==> src/rtl/addsub_arbiter_if.sv <==
// Request/response bundle for addsub_arbiter: two operand requesters and one
// tagged result consumer. The arbiter connects through the slave modport.
interface addsub_arbiter_if #(
    parameter int WIDTH = 16
);
    // Valid/ready: a transfer happens on a rising clk edge where valid and ready
    // are both 1. Valid must not depend on ready; ready may depend on valid.
    // An unaccepted request may change or drop; the response holds until taken.
    logic             req0_valid;
    logic             req0_ready;
    logic [WIDTH-1:0] req0_a;
    logic [WIDTH-1:0] req0_b;
    logic             req0_sub;
    logic             req0_pad;

    logic             req1_valid;
    logic             req1_ready;
    logic [WIDTH-1:0] req1_a;
    logic [WIDTH-1:0] req1_b;
    logic             req1_sub;
    logic             req1_pad;

    logic             rsp_valid;
    logic             rsp_ready;
    logic             rsp_id;
    logic [WIDTH-1:0] rsp_sum;
    logic             rsp_err;

    modport master (
        output req0_valid, req0_a, req0_b, req0_sub, req0_pad,
        output req1_valid, req1_a, req1_b, req1_sub, req1_pad,
        output rsp_ready,
        input  req0_ready, req1_ready,
        input  rsp_valid, rsp_id, rsp_sum, rsp_err
    );

    modport slave (
        input  req0_valid, req0_a, req0_b, req0_sub, req0_pad,
        input  req1_valid, req1_a, req1_b, req1_sub, req1_pad,
        input  rsp_ready,
        output req0_ready, req1_ready,
        output rsp_valid, rsp_id, rsp_sum, rsp_err
    );
endinterface

==> src/rtl/addsub_arbiter.sv <==
// Two-requester arbiter sharing one saturating 16-bit add/subtract unit.
// Round-robin by default; define ADDSUB_ARB_FIXED_PRIO_EN for fixed priority (requester 0 wins).
module addsub_arbiter #(
    parameter int WIDTH = 16
) (
    input  logic              clk,
    input  logic              rst_n,
    addsub_arbiter_if.slave   bus,
    output logic              busy,
    output logic [1:0]        state_dbg
);
    typedef enum logic [1:0] {
        IDLE = 2'd0,
        CALC = 2'd1,
        HOLD = 2'd2
    } state_t;

    state_t           state;
    logic             grant;
    logic             accept;
    logic [WIDTH-1:0] a_q;
    logic [WIDTH-1:0] b_q;
    logic             sub_q;
    logic             pad_q;
    logic             id_q;
    logic [WIDTH-1:0] b_eff;
    logic [WIDTH-1:0] raw;
    logic [WIDTH-1:0] result;
    logic             ovf;
`ifndef ADDSUB_ARB_FIXED_PRIO_EN
    logic             last_grant;
`endif

    always_comb begin
        grant = 1'b0;
`ifdef ADDSUB_ARB_FIXED_PRIO_EN
        grant = !bus.req0_valid;
`else
        // On a tie the requester that did not win last time is served.
        if (bus.req0_valid && bus.req1_valid) grant = ~last_grant;
        else                                  grant = !bus.req0_valid;
`endif
    end

    assign bus.req0_ready = (state == IDLE) && bus.req0_valid && !grant && rst_n;
    assign bus.req1_ready = (state == IDLE) && bus.req1_valid &&  grant && rst_n;
    assign accept         = bus.req0_ready || bus.req1_ready;
    assign state_dbg      = state;

    // Subtraction is A + ~B + 1; overflow when the effective operand signs agree
    // and the result sign differs.
    always_comb begin
        b_eff  = sub_q ? ~b_q : b_q;
        raw    = a_q + b_eff + {{(WIDTH-1){1'b0}}, sub_q};
        ovf    = (a_q[WIDTH-1] == b_eff[WIDTH-1]) && (raw[WIDTH-1] != a_q[WIDTH-1]);
        result = raw;
        if (pad_q && ovf)
            result = a_q[WIDTH-1] ? {1'b1, {(WIDTH-1){1'b0}}} : {1'b0, {(WIDTH-1){1'b1}}};
    end

    always_ff @(posedge clk or negedge rst_n) begin
        if (!rst_n) begin
            state         <= IDLE;
            busy          <= 1'b0;
            a_q           <= '0;
            b_q           <= '0;
            sub_q         <= 1'b0;
            pad_q         <= 1'b0;
            id_q          <= 1'b0;
            bus.rsp_valid <= 1'b0;
            bus.rsp_id    <= 1'b0;
            bus.rsp_sum   <= '0;
            bus.rsp_err   <= 1'b0;
`ifndef ADDSUB_ARB_FIXED_PRIO_EN
            last_grant    <= 1'b1;
`endif
        end else begin
            case (state)
                IDLE: begin
                    if (accept) begin
                        a_q   <= grant ? bus.req1_a   : bus.req0_a;
                        b_q   <= grant ? bus.req1_b   : bus.req0_b;
                        sub_q <= grant ? bus.req1_sub : bus.req0_sub;
                        pad_q <= grant ? bus.req1_pad : bus.req0_pad;
                        id_q  <= grant;
`ifndef ADDSUB_ARB_FIXED_PRIO_EN
                        last_grant <= grant;
`endif
                        state <= CALC;
                        busy  <= 1'b1;
                    end
                end
                CALC: begin
                    bus.rsp_sum   <= result;
                    bus.rsp_err   <= ovf;
                    bus.rsp_id    <= id_q;
                    bus.rsp_valid <= 1'b1;
                    state         <= HOLD;
                end
                HOLD: begin
                    if (bus.rsp_ready) begin
                        bus.rsp_valid <= 1'b0;
                        state         <= IDLE;
                        busy          <= 1'b0;
                    end
                end
                default: begin
                    state <= IDLE;
                    busy  <= 1'b0;
                end
            endcase
        end
    end
endmodule

==> src/flat_wrapper.sv <==
// flat-port wrapper written by rule: the top's interface ports become plain ports
module addsub_arbiter_flat 
#(
    parameter int WIDTH = 16
)
  (clk, rst_n, busy, state_dbg, bus_req0_valid, bus_req0_a, bus_req0_b, bus_req0_sub, bus_req0_pad, bus_req1_valid, bus_req1_a, bus_req1_b, bus_req1_sub, bus_req1_pad, bus_rsp_ready, bus_req0_ready, bus_req1_ready, bus_rsp_valid, bus_rsp_id, bus_rsp_sum, bus_rsp_err);
  addsub_arbiter_if #(.WIDTH(WIDTH)) bus_i ();
  input  logic clk;
  input  logic rst_n;
  output logic busy;
  output logic [1:0] state_dbg;
  input wire logic [$bits(bus_i.req0_valid)-1:0] bus_req0_valid;
  input wire logic [$bits(bus_i.req0_a)-1:0] bus_req0_a;
  input wire logic [$bits(bus_i.req0_b)-1:0] bus_req0_b;
  input wire logic [$bits(bus_i.req0_sub)-1:0] bus_req0_sub;
  input wire logic [$bits(bus_i.req0_pad)-1:0] bus_req0_pad;
  input wire logic [$bits(bus_i.req1_valid)-1:0] bus_req1_valid;
  input wire logic [$bits(bus_i.req1_a)-1:0] bus_req1_a;
  input wire logic [$bits(bus_i.req1_b)-1:0] bus_req1_b;
  input wire logic [$bits(bus_i.req1_sub)-1:0] bus_req1_sub;
  input wire logic [$bits(bus_i.req1_pad)-1:0] bus_req1_pad;
  input wire logic [$bits(bus_i.rsp_ready)-1:0] bus_rsp_ready;
  output wire logic [$bits(bus_i.req0_ready)-1:0] bus_req0_ready;
  output wire logic [$bits(bus_i.req1_ready)-1:0] bus_req1_ready;
  output wire logic [$bits(bus_i.rsp_valid)-1:0] bus_rsp_valid;
  output wire logic [$bits(bus_i.rsp_id)-1:0] bus_rsp_id;
  output wire logic [$bits(bus_i.rsp_sum)-1:0] bus_rsp_sum;
  output wire logic [$bits(bus_i.rsp_err)-1:0] bus_rsp_err;
  assign bus_i.req0_valid = bus_req0_valid;
  assign bus_i.req0_a = bus_req0_a;
  assign bus_i.req0_b = bus_req0_b;
  assign bus_i.req0_sub = bus_req0_sub;
  assign bus_i.req0_pad = bus_req0_pad;
  assign bus_i.req1_valid = bus_req1_valid;
  assign bus_i.req1_a = bus_req1_a;
  assign bus_i.req1_b = bus_req1_b;
  assign bus_i.req1_sub = bus_req1_sub;
  assign bus_i.req1_pad = bus_req1_pad;
  assign bus_i.rsp_ready = bus_rsp_ready;
  assign bus_req0_ready = bus_i.req0_ready;
  assign bus_req1_ready = bus_i.req1_ready;
  assign bus_rsp_valid = bus_i.rsp_valid;
  assign bus_rsp_id = bus_i.rsp_id;
  assign bus_rsp_sum = bus_i.rsp_sum;
  assign bus_rsp_err = bus_i.rsp_err;
  addsub_arbiter #(.WIDTH(WIDTH)) u_core (.clk(clk), .rst_n(rst_n), .bus(bus_i), .busy(busy), .state_dbg(state_dbg));
endmodule
==> config.mk <==
export PLATFORM = asap7
export DESIGN_NAME = addsub_arbiter_flat
export DESIGN_NICKNAME = d
export VERILOG_FILES = /design/src/rtl/addsub_arbiter_if.sv /design/src/rtl/addsub_arbiter.sv /design/src/flat_wrapper.sv
export SDC_FILE = /design/constraint.sdc
export NUM_CORES = 1
export LEC_CHECK = 0
export BUFFER_PORTS_ARGS = -buffer_cell BUFx2_ASAP7_75t_R
export CAP_MARGIN = 15
export CORE_ASPECT_RATIO = 0.75
export CORE_UTILIZATION = 40
export CORNER = TC
export DETAILED_ROUTE_END_ITERATION = 12
export SYNTH_ARGS = -nofsm -noshare
export SYNTH_HDL_FRONTEND = slang
export SYNTH_SLANG_ARGS = --single-unit
==> constraint.sdc <==
# times in ps, capacitances in fF
create_clock -name clk -period 460 [get_ports clk]
set_input_delay 92 -clock clk [delete_from_list [all_inputs] [get_ports clk]]
set_output_delay 92 -clock clk [all_outputs]
set_load 2 [all_outputs]
-- After elaboration in Yosys (flattened, before gate mapping)
Cells that the tools add are included.
W data, S select, Z words.
- input bits: 73
- bits in registers: 58
- output and inout port bits: 24
- word-level logic and storage cells: 56
- equality and inequality tests: 6
- bitwise gates (word level): 3
- $add $sub $neg: 2
- mux-type cells: 15
- reduce and logical (&&, ||, !) cells: 18
- operators with widths (cell ; number):
    $mux W16 ; 5
    $add A16 B1 Y16 ; 1
    $add A16 B16 Y16 ; 1
    $not A16 Y16 ; 1
    $logic_and A1 B1 Y1 ; 9
    $pmux W2 S3 ; 1
    $reduce_and A2 Y1 ; 3
    $mux W1 ; 5
    $mux W2 ; 2
    $pmux W1 S3 ; 1
    $reduce_and A3 Y1 ; 1
    $eq A2 B1 Y1 const B ; 1
    $eq A2 B2 Y1 const B ; 1
    $logic_not A1 Y1 ; 2
    $logic_not A2 Y1 ; 1
    $ne A2 B1 Y1 const B ; 1
    $ne A2 B2 Y1 const B ; 1
    $not A1 Y1 ; 2
    $pmux W1 S2 ; 1
    $reduce_bool A2 Y1 ; 1
    $eq A1 B1 Y1 ; 1
    $logic_or A1 B1 Y1 ; 1
    $ne A1 B1 Y1 ; 1

-- Depth between registers and ports, before layout
Gate-level depths: netlist of run 1.
- word-level depth: 8
- gate-level depth with buffers: 14
- gate-level depth less buffers: 13

-- Worst setup path before layout of run 1
No wires, ideal clock.
- kind: reg2reg
- start: register u_core.sub_q
- end: register u_core.bus.rsp_sum[14] (netlist name)
- data arrival time: 502.6 ps
- library setup time: 25.9 ps
- path slack: -68.5 ps
- clock period less this slack: 528.5 ps
- required time: 434.1 ps
- path buffers: 3
- cell stages (with the launch flop): 15
- cell sequence: DFFASRHQNx1 > BUFx6f > BUFx2 > BUFx4f > XOR2x2 > FAx1 > AO21x1 > AO21x1 > AO32x1 > AO211x2 > OA211x2 > OA211x2 > XOR2x2 > AOI211x1 > AOI21x1
- cells in the longest elaborated chain, start to end: 7
- elaborated cells between the ends (all ways): 8
- classes of those cells: add/sub: 2; eq/ne: 2; mux: 2; reduce/logical: 2
- RTL lines (element ; line ; source):
    from (decl) ; addsub_arbiter.sv:23 ; logic sub_q;
    from (signal assigned) ; addsub_arbiter.sv:83 ; sub_q <= grant ? bus.req1_sub : bus.req0_sub;
    $mux W16 ; addsub_arbiter.sv:53 ; b_eff = sub_q ? ~b_q : b_q;
    $add A16 B16 Y16 ; addsub_arbiter.sv:54 ; raw = a_q + b_eff + {{(WIDTH-1){1'b0}}, sub_q};
    $add A16 B1 Y16 ; addsub_arbiter.sv:54 ;
    $ne A1 B1 Y1 ; addsub_arbiter.sv:55 ; ovf = (a_q[WIDTH-1] == b_eff[WIDTH-1]) && (raw[WIDTH-1] != a_q[WIDTH-1]);
    $logic_and A1 B1 Y1 ; addsub_arbiter.sv:55 ;
    $logic_and A1 B1 Y1 ; addsub_arbiter.sv:57 ; if (pad_q && ovf)
    $mux W16 * ; addsub_arbiter.sv:57 ;
Mark *: on every way between the ends. The rest lies on a longest branch, timed or not.
A chain may end at the register's enable or synchronous reset.

-- Final worst setup path of run 1
- start: register u_core.b_q[0]
- end: register u_core.bus.rsp_sum[14] (netlist name)
- cells in the longest elaborated chain, start to end: 8
- RTL lines (element ; line ; source):
    from (decl) ; addsub_arbiter.sv:22 ; logic [WIDTH-1:0] b_q;
    from (signal assigned) ; addsub_arbiter.sv:82 ; b_q <= grant ? bus.req1_b : bus.req0_b;
    $not A16 Y16 ; addsub_arbiter.sv:53 ;
    $mux W16 * ; addsub_arbiter.sv:53 ;
    $add A16 B16 Y16 * ; addsub_arbiter.sv:54 ;
    $add A16 B1 Y16 * ; addsub_arbiter.sv:54 ;
    $ne A1 B1 Y1 ; addsub_arbiter.sv:55 ;
    $logic_and A1 B1 Y1 ; addsub_arbiter.sv:55 ;
    $logic_and A1 B1 Y1 ; addsub_arbiter.sv:57 ;
    $mux W16 * ; addsub_arbiter.sv:57 ;
Marked as above.

==> run summary, run 1 <==
The run finished with clean final reports. Using the TritonRoute via totals, the vias-per-cell ratio works out to 6.49. In this run the count of I/O pins placed on the die edge is 97. The largest net degree at the start of global routing was 59. CTS placed an instance of BUFx4_ASAP7_75t_R at the clock tree root.

Power spread over the standard cell area amounts to 19500 nW/µm². Across the run, the number of max-cap violations was 0. The tools report the required time of the critical path as 502 ps. Clock skew on the completed layout was measured at 4.21 ps.

The layout has 962 filler cells. The die outline width was 17.6 µm; the number of cells traversed by the worst hold path was 3. Summing all multi-input logic gate instances after layout gives 44.3 µm². The logs give 0 for the quantity of hold-fixing buffers added after cts and 1390 µm for the final wirelength. Setup slack closes at 14.8 ps. The fraction of synthesis flops using an asynchronous set or reset pin was 1.00.

The post-route setup TNS is 0 ps. Tracing the worst setup path back leads to its startpoint at u_core.b_q[0]. The HPWL after detailed placement was 1110 µm; the final standard cell utilization of the core was 0.474. Power comes to 0.00167 W. The clock drives 58 sinks. In the final layout, flip-flops and latches occupy 22.0 µm². The capture point of the worst reg-to-reg path is u_core.bus.rsp_sum[14]. The first routing iteration left 138 violations.

Kind of critical path: reg2reg. The part of the Yosys area used for sequential elements is 0.301. By count the netlist is led by 58 x DFFASRHQNx1_ASAP7_75t_R, 55 x AO21x1_ASAP7_75t_R, 42 x XNOR2x2_ASAP7_75t_R. The worst reg-to-reg path cell count works out to 13.

The clock-pin slew of the registers on the worst-case setup and hold paths was 21 ps. Element type at the critical path end: a flip-flop. Once layout is complete, the cells apart from fillers number 778. Setup repair after global routing could not meet its margin everywhere. The leftover overflow at the end of global routing was 0. The final period demand of the worst path is 445 ps, and the top cell type's share of synthesized area is 0.301.

The detail route stage leaves a number of antenna-violating nets equal to 0. The die outline area was 241 µm²; the number of core rows was 43. The post-synthesis instance area came out at 73.0 µm².

Of all cell types, the one taking the most synthesized area is DFFASRHQNx1_ASAP7_75t_R. Dividing the detail-routed wire length by the instance count gives 1.79 µm. The run gives 0 as the final number of max-transition violations.

The number of distinct library cells after synthesis came out at 43. Compared with the post-synthesis result, the final layout area differs by 17.3%. At the placement stage, the worst setup path has a slack of -2.01 ps. The maximum vdd drop is 5.84 mV. The final-report hold violation count is 0, and the die span in y is 13.7 µm. The worst min-delay path endpoint was u_core.state_dbg[1].

For the final net count, the log shows 761. Counting flops and latches in the post-synthesis netlist gives 58. The number of global-route vias before repair is 4852. Across all layers, the routed design uses 5053 vias. For the maximum frequency from static timing analysis, the log shows 2250 MHz.

The path class of the tightest hold or removal check is in2reg. The nature of the critical path startpoint is a flip-flop. The most used flip-flop cell after synthesis is DFFASRHQNx1_ASAP7_75t_R. A synthesized cell averages 0.137 µm². The H-tree generated during clock tree synthesis spans 3 levels. The clock passes through at most 2 buffers. The total inserted antenna cells was 0. Along the worst path, the maximum fanout reaches 5. Counting tap cells, the placed design contains a total of 753 instances. In the synthesized netlist, the number of instances is 533.

Actual slew at the worst max-slew pin: 187 ps. Number of iterations in the first detailed-routing pass: 3. Input and output buffers added on the ports amount to 96. The analysis attributes to cell leakage a power of 59.4 nW. The count of final setup violators was 0; the proportion of layout cells with a drive suffix above 1 was 0.471. Starting density of the core: 0.404.

The first global-routing pass estimated 2310 µm of wire. For flop-to-flop paths, the worst setup slack is 15 ps. The standard cell core area was 181 µm². The aggregate global-route resource usage was 0.0731. Final worst-path cycle share: 0.968. By area the synthesized netlist is led by DFFASRHQNx1_ASAP7_75t_R 30%, XNOR2x2_ASAP7_75t_R 9.2%, AO21x1_ASAP7_75t_R 6.6%.

Yosys instantiated no cell more often than DFFASRHQNx1_ASAP7_75t_R. The logs give 9 for the CTS buffer count and 63 ps for the insertion delay to the later sink of the worst-skew pair. The placer's final routability congestion estimate was 0.568. The critical path arrival is 487 ps. The worst hold path begins at bus_rsp_ready. The relative max-transition margin was 0.414. For this run, design rule violations remaining after detail routing come to 0.

TritonCTS built the clock tree. The total number of yosys warnings is 1. The startpoint identified for the worst register-to-register timing path is u_core.b_q[0].
flip-flops by register name, summed over array words and instances (netlist names), 2 cells and up:
signal / flops
u_core.a_q: 16
u_core.b_q: 16
u_core.bus.rsp_sum: 16
u_core.state_dbg: 2
logic make-up (layout without fill, tap and decap cells):
kind of cell,count (synthesis),after routing,synth area share
adders and majority gates,3,3,0.00639
xor gates and xnor gates,64,64,0.141
buffers and inverters,88,190,0.0915
other,1,58,0.000599
DFF,58,58,0.301
and+or+nand+nor,151,151,0.185
AOI/OAI and AO/OA,168,168,0.274
metal layers:
layer  global-route usage  up-vias  routed length, µm
M1                      -     2039                  -
M3                  0.118      212                567
M2                  0.192     2753                664
M7                      0        -                  0
M5                 0.0255        0                 53
M4                 0.0293       49                108
M6                      0        0                  0
placed cells by master (no fill, tap or decap), types with 2 or more instances in the layout:
cell / instances
BUFx10_ASAP7_75t_R: 3
AOI211x1_ASAP7_75t_R: 16
XNOR2x2_ASAP7_75t_R: 42
OA21x2_ASAP7_75t_R: 41
OA31x2_ASAP7_75t_R: 3
BUFx3_ASAP7_75t_R: 30
NOR3x1_ASAP7_75t_R: 2
BUFx2_ASAP7_75t_R: 97
OR3x1_ASAP7_75t_R: 24
DFFASRHQNx1_ASAP7_75t_R: 58
INVx3_ASAP7_75t_R: 2
MAJx2_ASAP7_75t_R: 2
BUFx6f_ASAP7_75t_R: 6
AO211x2_ASAP7_75t_R: 5
TIEHIx1_ASAP7_75t_R: 58
OA211x2_ASAP7_75t_R: 9
OA222x2_ASAP7_75t_R: 2
OR2x2_ASAP7_75t_R: 9
AOI22x1_ASAP7_75t_R: 2
XOR2x1_ASAP7_75t_R: 2
AO221x1_ASAP7_75t_R: 4
AO21x1_ASAP7_75t_R: 54
AOI21x1_ASAP7_75t_R: 19
INVx1_ASAP7_75t_R: 41
NOR2x1_ASAP7_75t_R: 13
AND2x2_ASAP7_75t_R: 41
XOR2x2_ASAP7_75t_R: 18
AO31x2_ASAP7_75t_R: 2
XNOR2x1_ASAP7_75t_R: 2
OAI22x1_ASAP7_75t_R: 3
NAND2x1_ASAP7_75t_R: 40
AND3x1_ASAP7_75t_R: 18
BUFx4_ASAP7_75t_R: 9
OAI21x1_ASAP7_75t_R: 2
AO22x1_ASAP7_75t_R: 2
power by group:
group | internal [W] | switching (W)
clock | 0.0000651 | 0.0000564
sequential | 0.000257 | 0.0000966
combinational | 0.000682 | 0.000512
cell type report:
| class | instances | area share |
|---|---|---|
| flip-flops and latches | 58 | 0.257 |
| well taps | 86 | 0.0293 |
| clock buffers | 13 | 0.0184 |
| multi-input cells | 386 | 0.517 |
| tie cells | 58 | 0.0296 |
| clock inverters | 3 | 0.00272 |
| inverters | 41 | 0.0209 |
| repair buffers | 133 | 0.125 |
repair_timing:
item | in CTS | in global routing
setup buffers | 1 | 8
pin swaps | 0 | 4
gates cloned | 0 | 0
hold endpoints to repair | 0 | 0
resized for setup | 0 | 1
setup endpoints to repair | 1 | 15
worst max path at each step:
stage / endpoint / slack, ps / cells after the start
2_1_floorplan: u_core.bus.rsp_sum[14] / -43 / 14
3_3_place_gp: u_core.bus.rsp_sum[14] / 6 / 11
3_5_place_dp: u_core.bus.rsp_sum[14] / -2 / 11
4_1_cts: u_core.bus.rsp_sum[14] / 6 / 13
5_1_grt: u_core.bus.rsp_sum[13] / -2 / 12
6_report: u_core.bus.rsp_sum[14] / 15 / 13
stage by stage:
stage	hold WS (ps)	cell area (µm²)
floorplan	56.0	75.8
global placement	57.4	82.8
detailed placement	58.9	82.8
CTS	51.3	84.8
global route	51.3	85.6
finish	54.7	85.6
worst max-delay path: stages, from the launching register on:
cell	delay (ps)
DFFASRHQNx1_ASAP7_75t_R	61
INVx1_ASAP7_75t_R	14
AND2x2_ASAP7_75t_R	25
AOI21x1_ASAP7_75t_R	17
FAx1_ASAP7_75t_R	34
AO21x2_ASAP7_75t_R	43
AO21x1_ASAP7_75t_R	24
OA211x2_ASAP7_75t_R	35
AO211x2_ASAP7_75t_R	28
OA211x2_ASAP7_75t_R	37
OA211x2_ASAP7_75t_R	35
XOR2x2_ASAP7_75t_R	35
AOI211x1_ASAP7_75t_R	18
AOI21x1_ASAP7_75t_R	17
Note: power is estimated with default switching activity, not from simulation.
==> run 2: changes to the inputs <==
--- a/config.mk
+++ b/config.mk
@@ -7,10 +7,13 @@
 export LEC_CHECK = 0
 export BUFFER_PORTS_ARGS = -buffer_cell BUFx2_ASAP7_75t_R
 export CAP_MARGIN = 15
+export CELL_PAD_IN_SITES_DETAIL_PLACEMENT = 1
+export CELL_PAD_IN_SITES_GLOBAL_PLACEMENT = 2
 export CORE_ASPECT_RATIO = 0.75
-export CORE_UTILIZATION = 40
+export CORE_UTILIZATION = 34
 export CORNER = TC
 export DETAILED_ROUTE_END_ITERATION = 12
+export PLACE_DENSITY_LB_ADDON = 0.1
 export SYNTH_ARGS = -nofsm -noshare
 export SYNTH_HDL_FRONTEND = slang
 export SYNTH_SLANG_ARGS = --single-unit
==> run summary, run 2 (synthesized netlist as in run 1, its figures left out) <==
Global routing finished with a remaining overflow of 0. The run gives 5.03 ps as the worst setup timing slack at the placement stage. The via count of the routed design is 4978. The congestion estimate from routability-driven global placement came to 0.547. The total area inside the core boundary comes to 209 µm². Setup violations remaining at the end of the flow were counted as 0. Setup repair after global routing left no endpoint under its margin. The cell at the root of the clock tree was BUFx4_ASAP7_75t_R.

The worst reg-to-reg path cell count was 12; the die outline width was 18.9 µm. The relative max-transition margin was 0.268. The level count of the clock H-tree was 3; the number of global-route vias before repair was 4836. The tightest min-delay check is of the in2reg type. The number of clock buffers added by TritonCTS is 9. For this design, the slowest cell found on the critical path is DFFASRHQNx1_ASAP7_75t_R. Starting density of the core: 0.349.

The clock passes through at most 2 buffers. The aggregate global-route resource usage is 0.0697. For the wire length of the first global-routing pass, the log shows 2470 µm. Among cell families on the critical path, the largest total delay comes from compound AO/OA/AOI/OAI gates.

Clock-pin slew was measured on the worst setup and hold paths at 20 ps. Counting I/O delays and the setup requirement, the final critical path takes 443 ps. Input and output buffers added on the ports amount to 96. For the quantity of hold-fixing buffers added after cts, the log shows 0.

The cell area power density works out to 19500 nW/µm². The logs give 22.0 µm² for the register area and 0.00167 W for the total power after layout. The tools report the initial detailed-routing violation count as 104.

Entering global routing, the biggest net connects 59 pins. For the final-report hold violation count, the log shows 0. Die outline area: 278 µm². The cell leakage power was 59.0 nW. The nature of the critical path startpoint was a flip-flop.

In this run the number of cells on the critical path is 12. The flow ran to the end, and the final reports show no timing, DRC or antenna violations. The count of cells in the finished layout, fillers not included, comes to 782. The wire-length estimate of the detail-placed layout is 1250 µm.

For the max-capacitance violation count, the log shows 0. Most frequent cell on the critical path: OA211x2_ASAP7_75t_R. For the critical path arrival, the log shows 487 ps. The run gives 0 as the post-cts resize count. The floorplan step set the die height to 14.7 µm. The final net count is 759, and the cell area after placement is 83.2 µm².

Cell count after placement: 761. With fillers left out, the area of the finished cells amounts to 85.5 µm². The DRC violations left came out at 0. TritonCTS built the clock tree.

The worst hold path was traced through 3 stages. The logs give 2260 MHz for the maximum frequency from static timing analysis and 16.9 ps for the final worst slack. The count of nets left with antenna violations once routing finished came out at 0.

Wires add up to 1530 µm. The number of placed I/O pins was 97; the ratio of routed vias to standard cells was 6.37. The number of setup buffers added after CTS is 0.

The sink count of the clock tree was 58; the maximum cell stage delay along the critical path was 72 ps. The critical path goes through BUFx3, AOI21x1, FAx1, AO21x2, AO21x1, OA211x2, AO211x2, OA211x2, OA211x2, XOR2x2, AOI211x1, AOI21x1. The insertion delay to the later sink of the worst-skew pair is 63 ps.

Final number of max-transition violations: 0. The detail-routed net length per standard cell came out at 1.96 µm. Between clock sinks in the finished design, the worst skew comes to 3.88 ps. For the area of combinational cells with multiple inputs, the log shows 44.3 µm². The number of buffer and inverter stages on the critical path is 1, and the number of fill cells in the layout is 1331. For the required time of the critical path, the log shows 504 ps. The proportion of layout cells with a drive suffix above 1 was 0.470; the routed length on M3 was 587 µm. The worst setup path is of the reg2reg kind. At the pin with the least slew margin, the transition time is 234 ps. The largest fanout on the critical path came out at 5. The number of iterations in the first detailed-routing pass was 4. The worst setup path is captured at a flip-flop.

In the final routing, the length of wire on M2 measures 783 µm. The most common cell after layout, fill and taps aside was BUFx2_ASAP7_75t_R. Layout overhead on the synthesized area: 17.2%.

For the total inserted antenna cells, the log shows 0. In the final layout, the registers with the most flip-flops are u_core.a_q x16, u_core.b_q x16, u_core.bus.rsp_sum x16. The final worst-path cycle share is 0.963, and the maximum vdd drop is 3.78 mV. The top cell types in the final layout, fill and taps aside, are 98 x BUFx2_ASAP7_75t_R, 58 x DFFASRHQNx1_ASAP7_75t_R, 58 x TIEHIx1_ASAP7_75t_R, 54 x AO21x1_ASAP7_75t_R, 42 x XNOR2x2_ASAP7_75t_R. The number of core rows is 46, and the routed wire length on M4 is 100 µm.
run 2: tightest hold or removal path, stage by stage:
cell and delay (ps):
BUFx2_ASAP7_75t_R 17, OR3x1_ASAP7_75t_R 17, NAND2x1_ASAP7_75t_R 8
run 2: worst paths after layout:
path / start / to / slack, ps
max: u_core.sub_q / u_core.bus.rsp_sum[14] / 17
max in group asynchronous: rst_n / u_core.last_grant / 318
min: bus_rsp_ready / u_core.state_dbg[1] / 55
min reg2reg: u_core.last_grant / u_core.last_grant / 57
min in group asynchronous: rst_n / u_core.a_q[2] / 71
max reg2reg: u_core.sub_q / u_core.bus.rsp_sum[14] / 17
run 2: layout make-up:
class / instances / area share
repair buffers: 131 / 0.122
inverters: 41 / 0.0210
flip-flops and latches: 58 / 0.257
tie cells: 58 / 0.0297
multi-input cells: 386 / 0.518
clock inverters: 1 / 0.000852
well taps: 92 / 0.0314
clock buffers: 15 / 0.0206
run 2: per-layer routing:
layer | vias up | part of all wire | track usage
M1 | 2034 | - | -
M2 | 2715 | 0.51 | 0.186
M3 | 183 | 0.38 | 0.107
M4 | 46 | 0.065 | 0.0285
M5 | 0 | 0.037 | 0.0232
M6 | 0 | 0 | 0
M7 | - | 0 | 0
run 2: metrics by stage:
| step | TNS (ps) | util | hold slack [ps] |
|---|---|---|---|
| final | 0 | 0.409 | 55.4 |
| after global routing | 0 | 0.409 | 52.4 |
| after CTS | 0 | 0.406 | 52.7 |
| after detailed placement | 0 | 0.398 | 58.0 |
| after global placement | 0 | 0.398 | 57.3 |
| after floorplan | -107 | - | 56.0 |
run 2: power breakdown:
group | switching, W | internal, W
combinational | 0.000503 | 0.000681
sequential | 0.000102 | 0.000257
clock | 0.0000549 | 0.0000689
==> run 3: changes to the inputs <==
--- a/config.mk
+++ b/config.mk
@@ -5,12 +5,13 @@
 export SDC_FILE = /design/constraint.sdc
 export NUM_CORES = 1
 export LEC_CHECK = 0
+export ABC_CLOCK_PERIOD_IN_PS = 465
 export BUFFER_PORTS_ARGS = -buffer_cell BUFx2_ASAP7_75t_R
 export CAP_MARGIN = 15
 export CELL_PAD_IN_SITES_DETAIL_PLACEMENT = 1
 export CELL_PAD_IN_SITES_GLOBAL_PLACEMENT = 2
-export CORE_ASPECT_RATIO = 0.75
-export CORE_UTILIZATION = 34
+export CORE_ASPECT_RATIO = 1.25
+export CORE_UTILIZATION = 38
 export CORNER = TC
 export DETAILED_ROUTE_END_ITERATION = 12
 export PLACE_DENSITY_LB_ADDON = 0.1
==> constraint.sdc (replaced) <==
# times in ps, capacitances in fF
create_clock -name clk -period 465 [get_ports clk]
set_input_delay 93 -clock clk [delete_from_list [all_inputs] [get_ports clk]]
set_output_delay 93 -clock clk [all_outputs]
set_load 2 [all_outputs]
==> run summary, run 3 (synthesized netlist as in run 1, its figures left out) <==
The run finished with clean final reports. The ratio of routed vias to standard cells came out at 6.16. Entering global routing, the biggest net connects 70 pins.

The standard cell core area was 190 µm²; the cell leakage power was 57.6 nW. The tree built by TritonCTS fans out to 58 sinks. On the worst path, the slowest cell contributes a delay of 77 ps. Tracing the worst setup path back leads to its startpoint at u_core.sub_q. The quantity of I/O buffers inserted on ports was 96; the largest fanout on the critical path was 17. Summing all placed instances gives a cell area of 83.4 µm².

The tools report the relative max-transition margin as 0.414. The final design area excluding fillers was 85.5 µm²; the number of placed I/O pins was 97. TritonCTS created 9 clock buffers. At the end of the flow, the number of nets in the layout was 756.

The actual slew at the worst max-slew pin is 187 ps. TritonCTS built the clock tree. Setup slack closes at 15.7 ps. The leftover overflow at the end of global routing was 0; the final wirelength was 1490 µm. The logs give 1200 µm for the HPWL after detailed placement and 0.551 for the placer's final routability congestion estimate. The wire length of the first global-routing pass was 2430 µm.

CTS placed an instance of BUFx4_ASAP7_75t_R at the clock tree root. The final worst-path cycle share came out at 0.966. The final-report hold violation count is 0. In the layout the commonest cells are 96 x BUFx2_ASAP7_75t_R, 58 x DFFASRHQNx1_ASAP7_75t_R, 58 x TIEHIx1_ASAP7_75t_R, 54 x AO21x1_ASAP7_75t_R, 42 x XNOR2x2_ASAP7_75t_R. The tools report the count of final setup violators as 0. The final number of max-transition violations was 0. STA puts the critical path data required time at 521 ps. The worst setup path is launched from a flip-flop.

The floorplan step set the die height to 17.5 µm. The element type at the critical path end was a flip-flop. The via count of the routed design is 4933. The critical path arrival was 505 ps; the number of iterations in the first detailed-routing pass was 4. The proportion of layout cells with a drive suffix above 1 is 0.469, and the die outline width is 14.4 µm. The tools report the start of the worst register-to-register path as u_core.sub_q. The DRC violations left was 0; the number of core rows was 57.

Start point of the worst hold path: bus_rsp_ready. The final standard cell utilization of the core was 0.449. Summed over all failing endpoints, the final setup total negative slack is 0 ps.

The H-tree was split into 3 levels. The detail-routed net length per standard cell is 1.85 µm. The run gives 2230 MHz as the maximum frequency from static timing analysis.

The signal on the critical path passes through BUFx10, INVx2, BUFx3, NAND2x1, OA222x2, AOI221x1, OA31x2, OA211x2, OR5x1, BUFx4f, AOI211x1, AOI21x1. The cell area power density works out to 18900 nW/µm². Leaving out fill and tap cells, the most frequent cell in the layout is BUFx2_ASAP7_75t_R.

The later pin in the worst-skew pair is clocked with a latency of 65 ps. On the final layout, the worst clock skew is 4.14 ps. The aggregate global-route resource usage was 0.0740; the number of global-route vias before repair was 5045. The layout overhead on the synthesized area was 17.2%; the initial detailed-routing violation count was 122. The worst-case IR drop observed on VDD is 4.01 mV. The worst min-delay path category is in2reg. The repair_antennas step left the layout with diodes totalling 0.

Among all stages on the critical path, the largest delay is contributed by DFFASRHQNx1_ASAP7_75t_R. The die covers 252 µm². In this run the remaining antenna-violating nets after routing total 0. The largest registers in the layout are u_core.a_q x16, u_core.b_q x16, u_core.bus.rsp_sum x16. The max-capacitance violation count is 0, and the starting density of the core is 0.383. The clock-pin slew of the registers on the worst-case setup and hold paths was 24 ps.

The worst setup timing slack at the placement stage is -12.2 ps, and the final period demand of the worst path is 449 ps. Counting along the longest clock path gives a buffer depth of 2. The kind of critical path was reg2reg.
[run 3: repair_timing]
action                     4_1_cts  5_1_grt
hold buffers                     0        0
setup endpoints to repair       15       15
setup buffers                    0        4
gates resized for setup          1        3
gates cloned                     0        1
pin swaps                        0        1
[run 3: area by class of cell]
type                       instances  area, µm²
clock buffer                       9      0.919
clock inverter                     7      0.656
fill                            1267        105
inverter                          41       1.81
multi-input combinational        386       44.3
sequential                        58       22.0
tap                              114       3.32
tie                               58       2.54
timing repair buffer             128       10.0
[run 3: path summary, 6_finish.rpt]
path | to | slack [ps] | cells past startpoint
worst max-delay path | u_core.bus.rsp_sum[2] | 16 | 12
worst min-delay path | u_core.state_dbg[1] | 52 | 3
worst max register to register | u_core.bus.rsp_sum[2] | 16 | 12
worst min register to register | u_core.bus.rsp_sum[9] | 57 | 1
max in group asynchronous | u_core.last_grant | 307 | 2
min in group asynchronous | u_core.busy | 68 | 2
[run 3: worst max-delay path: cells and delay by family, from the launching register on]
family	cells	cell delay, ps
buf+inv	4	119
flops	1	77
simple gates	2	65
compound gates	6	171
[run 3: where the power goes]
part | switching (W) | leakage [nW] | internal (W) | total [W]
combinational | 0.000508 | 44.9 | 0.000659 | 0.00117
clock | 0.0000670 | 1.87 | 0.0000428 | 0.000110
sequential | 0.0000888 | 10.8 | 0.000253 | 0.000342
[run 3: routing by layer]
layer | vias up | routed length [µm] | GRT usage
M1 | 2028 | - | -
M2 | 2688 | 645 | 0.171
M3 | 165 | 701 | 0.141
M4 | 52 | 80 | 0.0244
M5 | 0 | 58 | 0.0273
M6 | 0 | 0 | 0
M7 | - | 0 | 0
[run 3: metrics by stage]
stage          hold WS (ps)  total power [W]  cells
6_report               52.4          0.00162    801
5_1_grt                48.0          0.00169    801
4_1_cts                49.2          0.00162    796
3_5_place_dp           58.3          0.00151    780
3_3_place_gp           57.9          0.00150    780
2_1_floorplan          56.0          0.00141    590
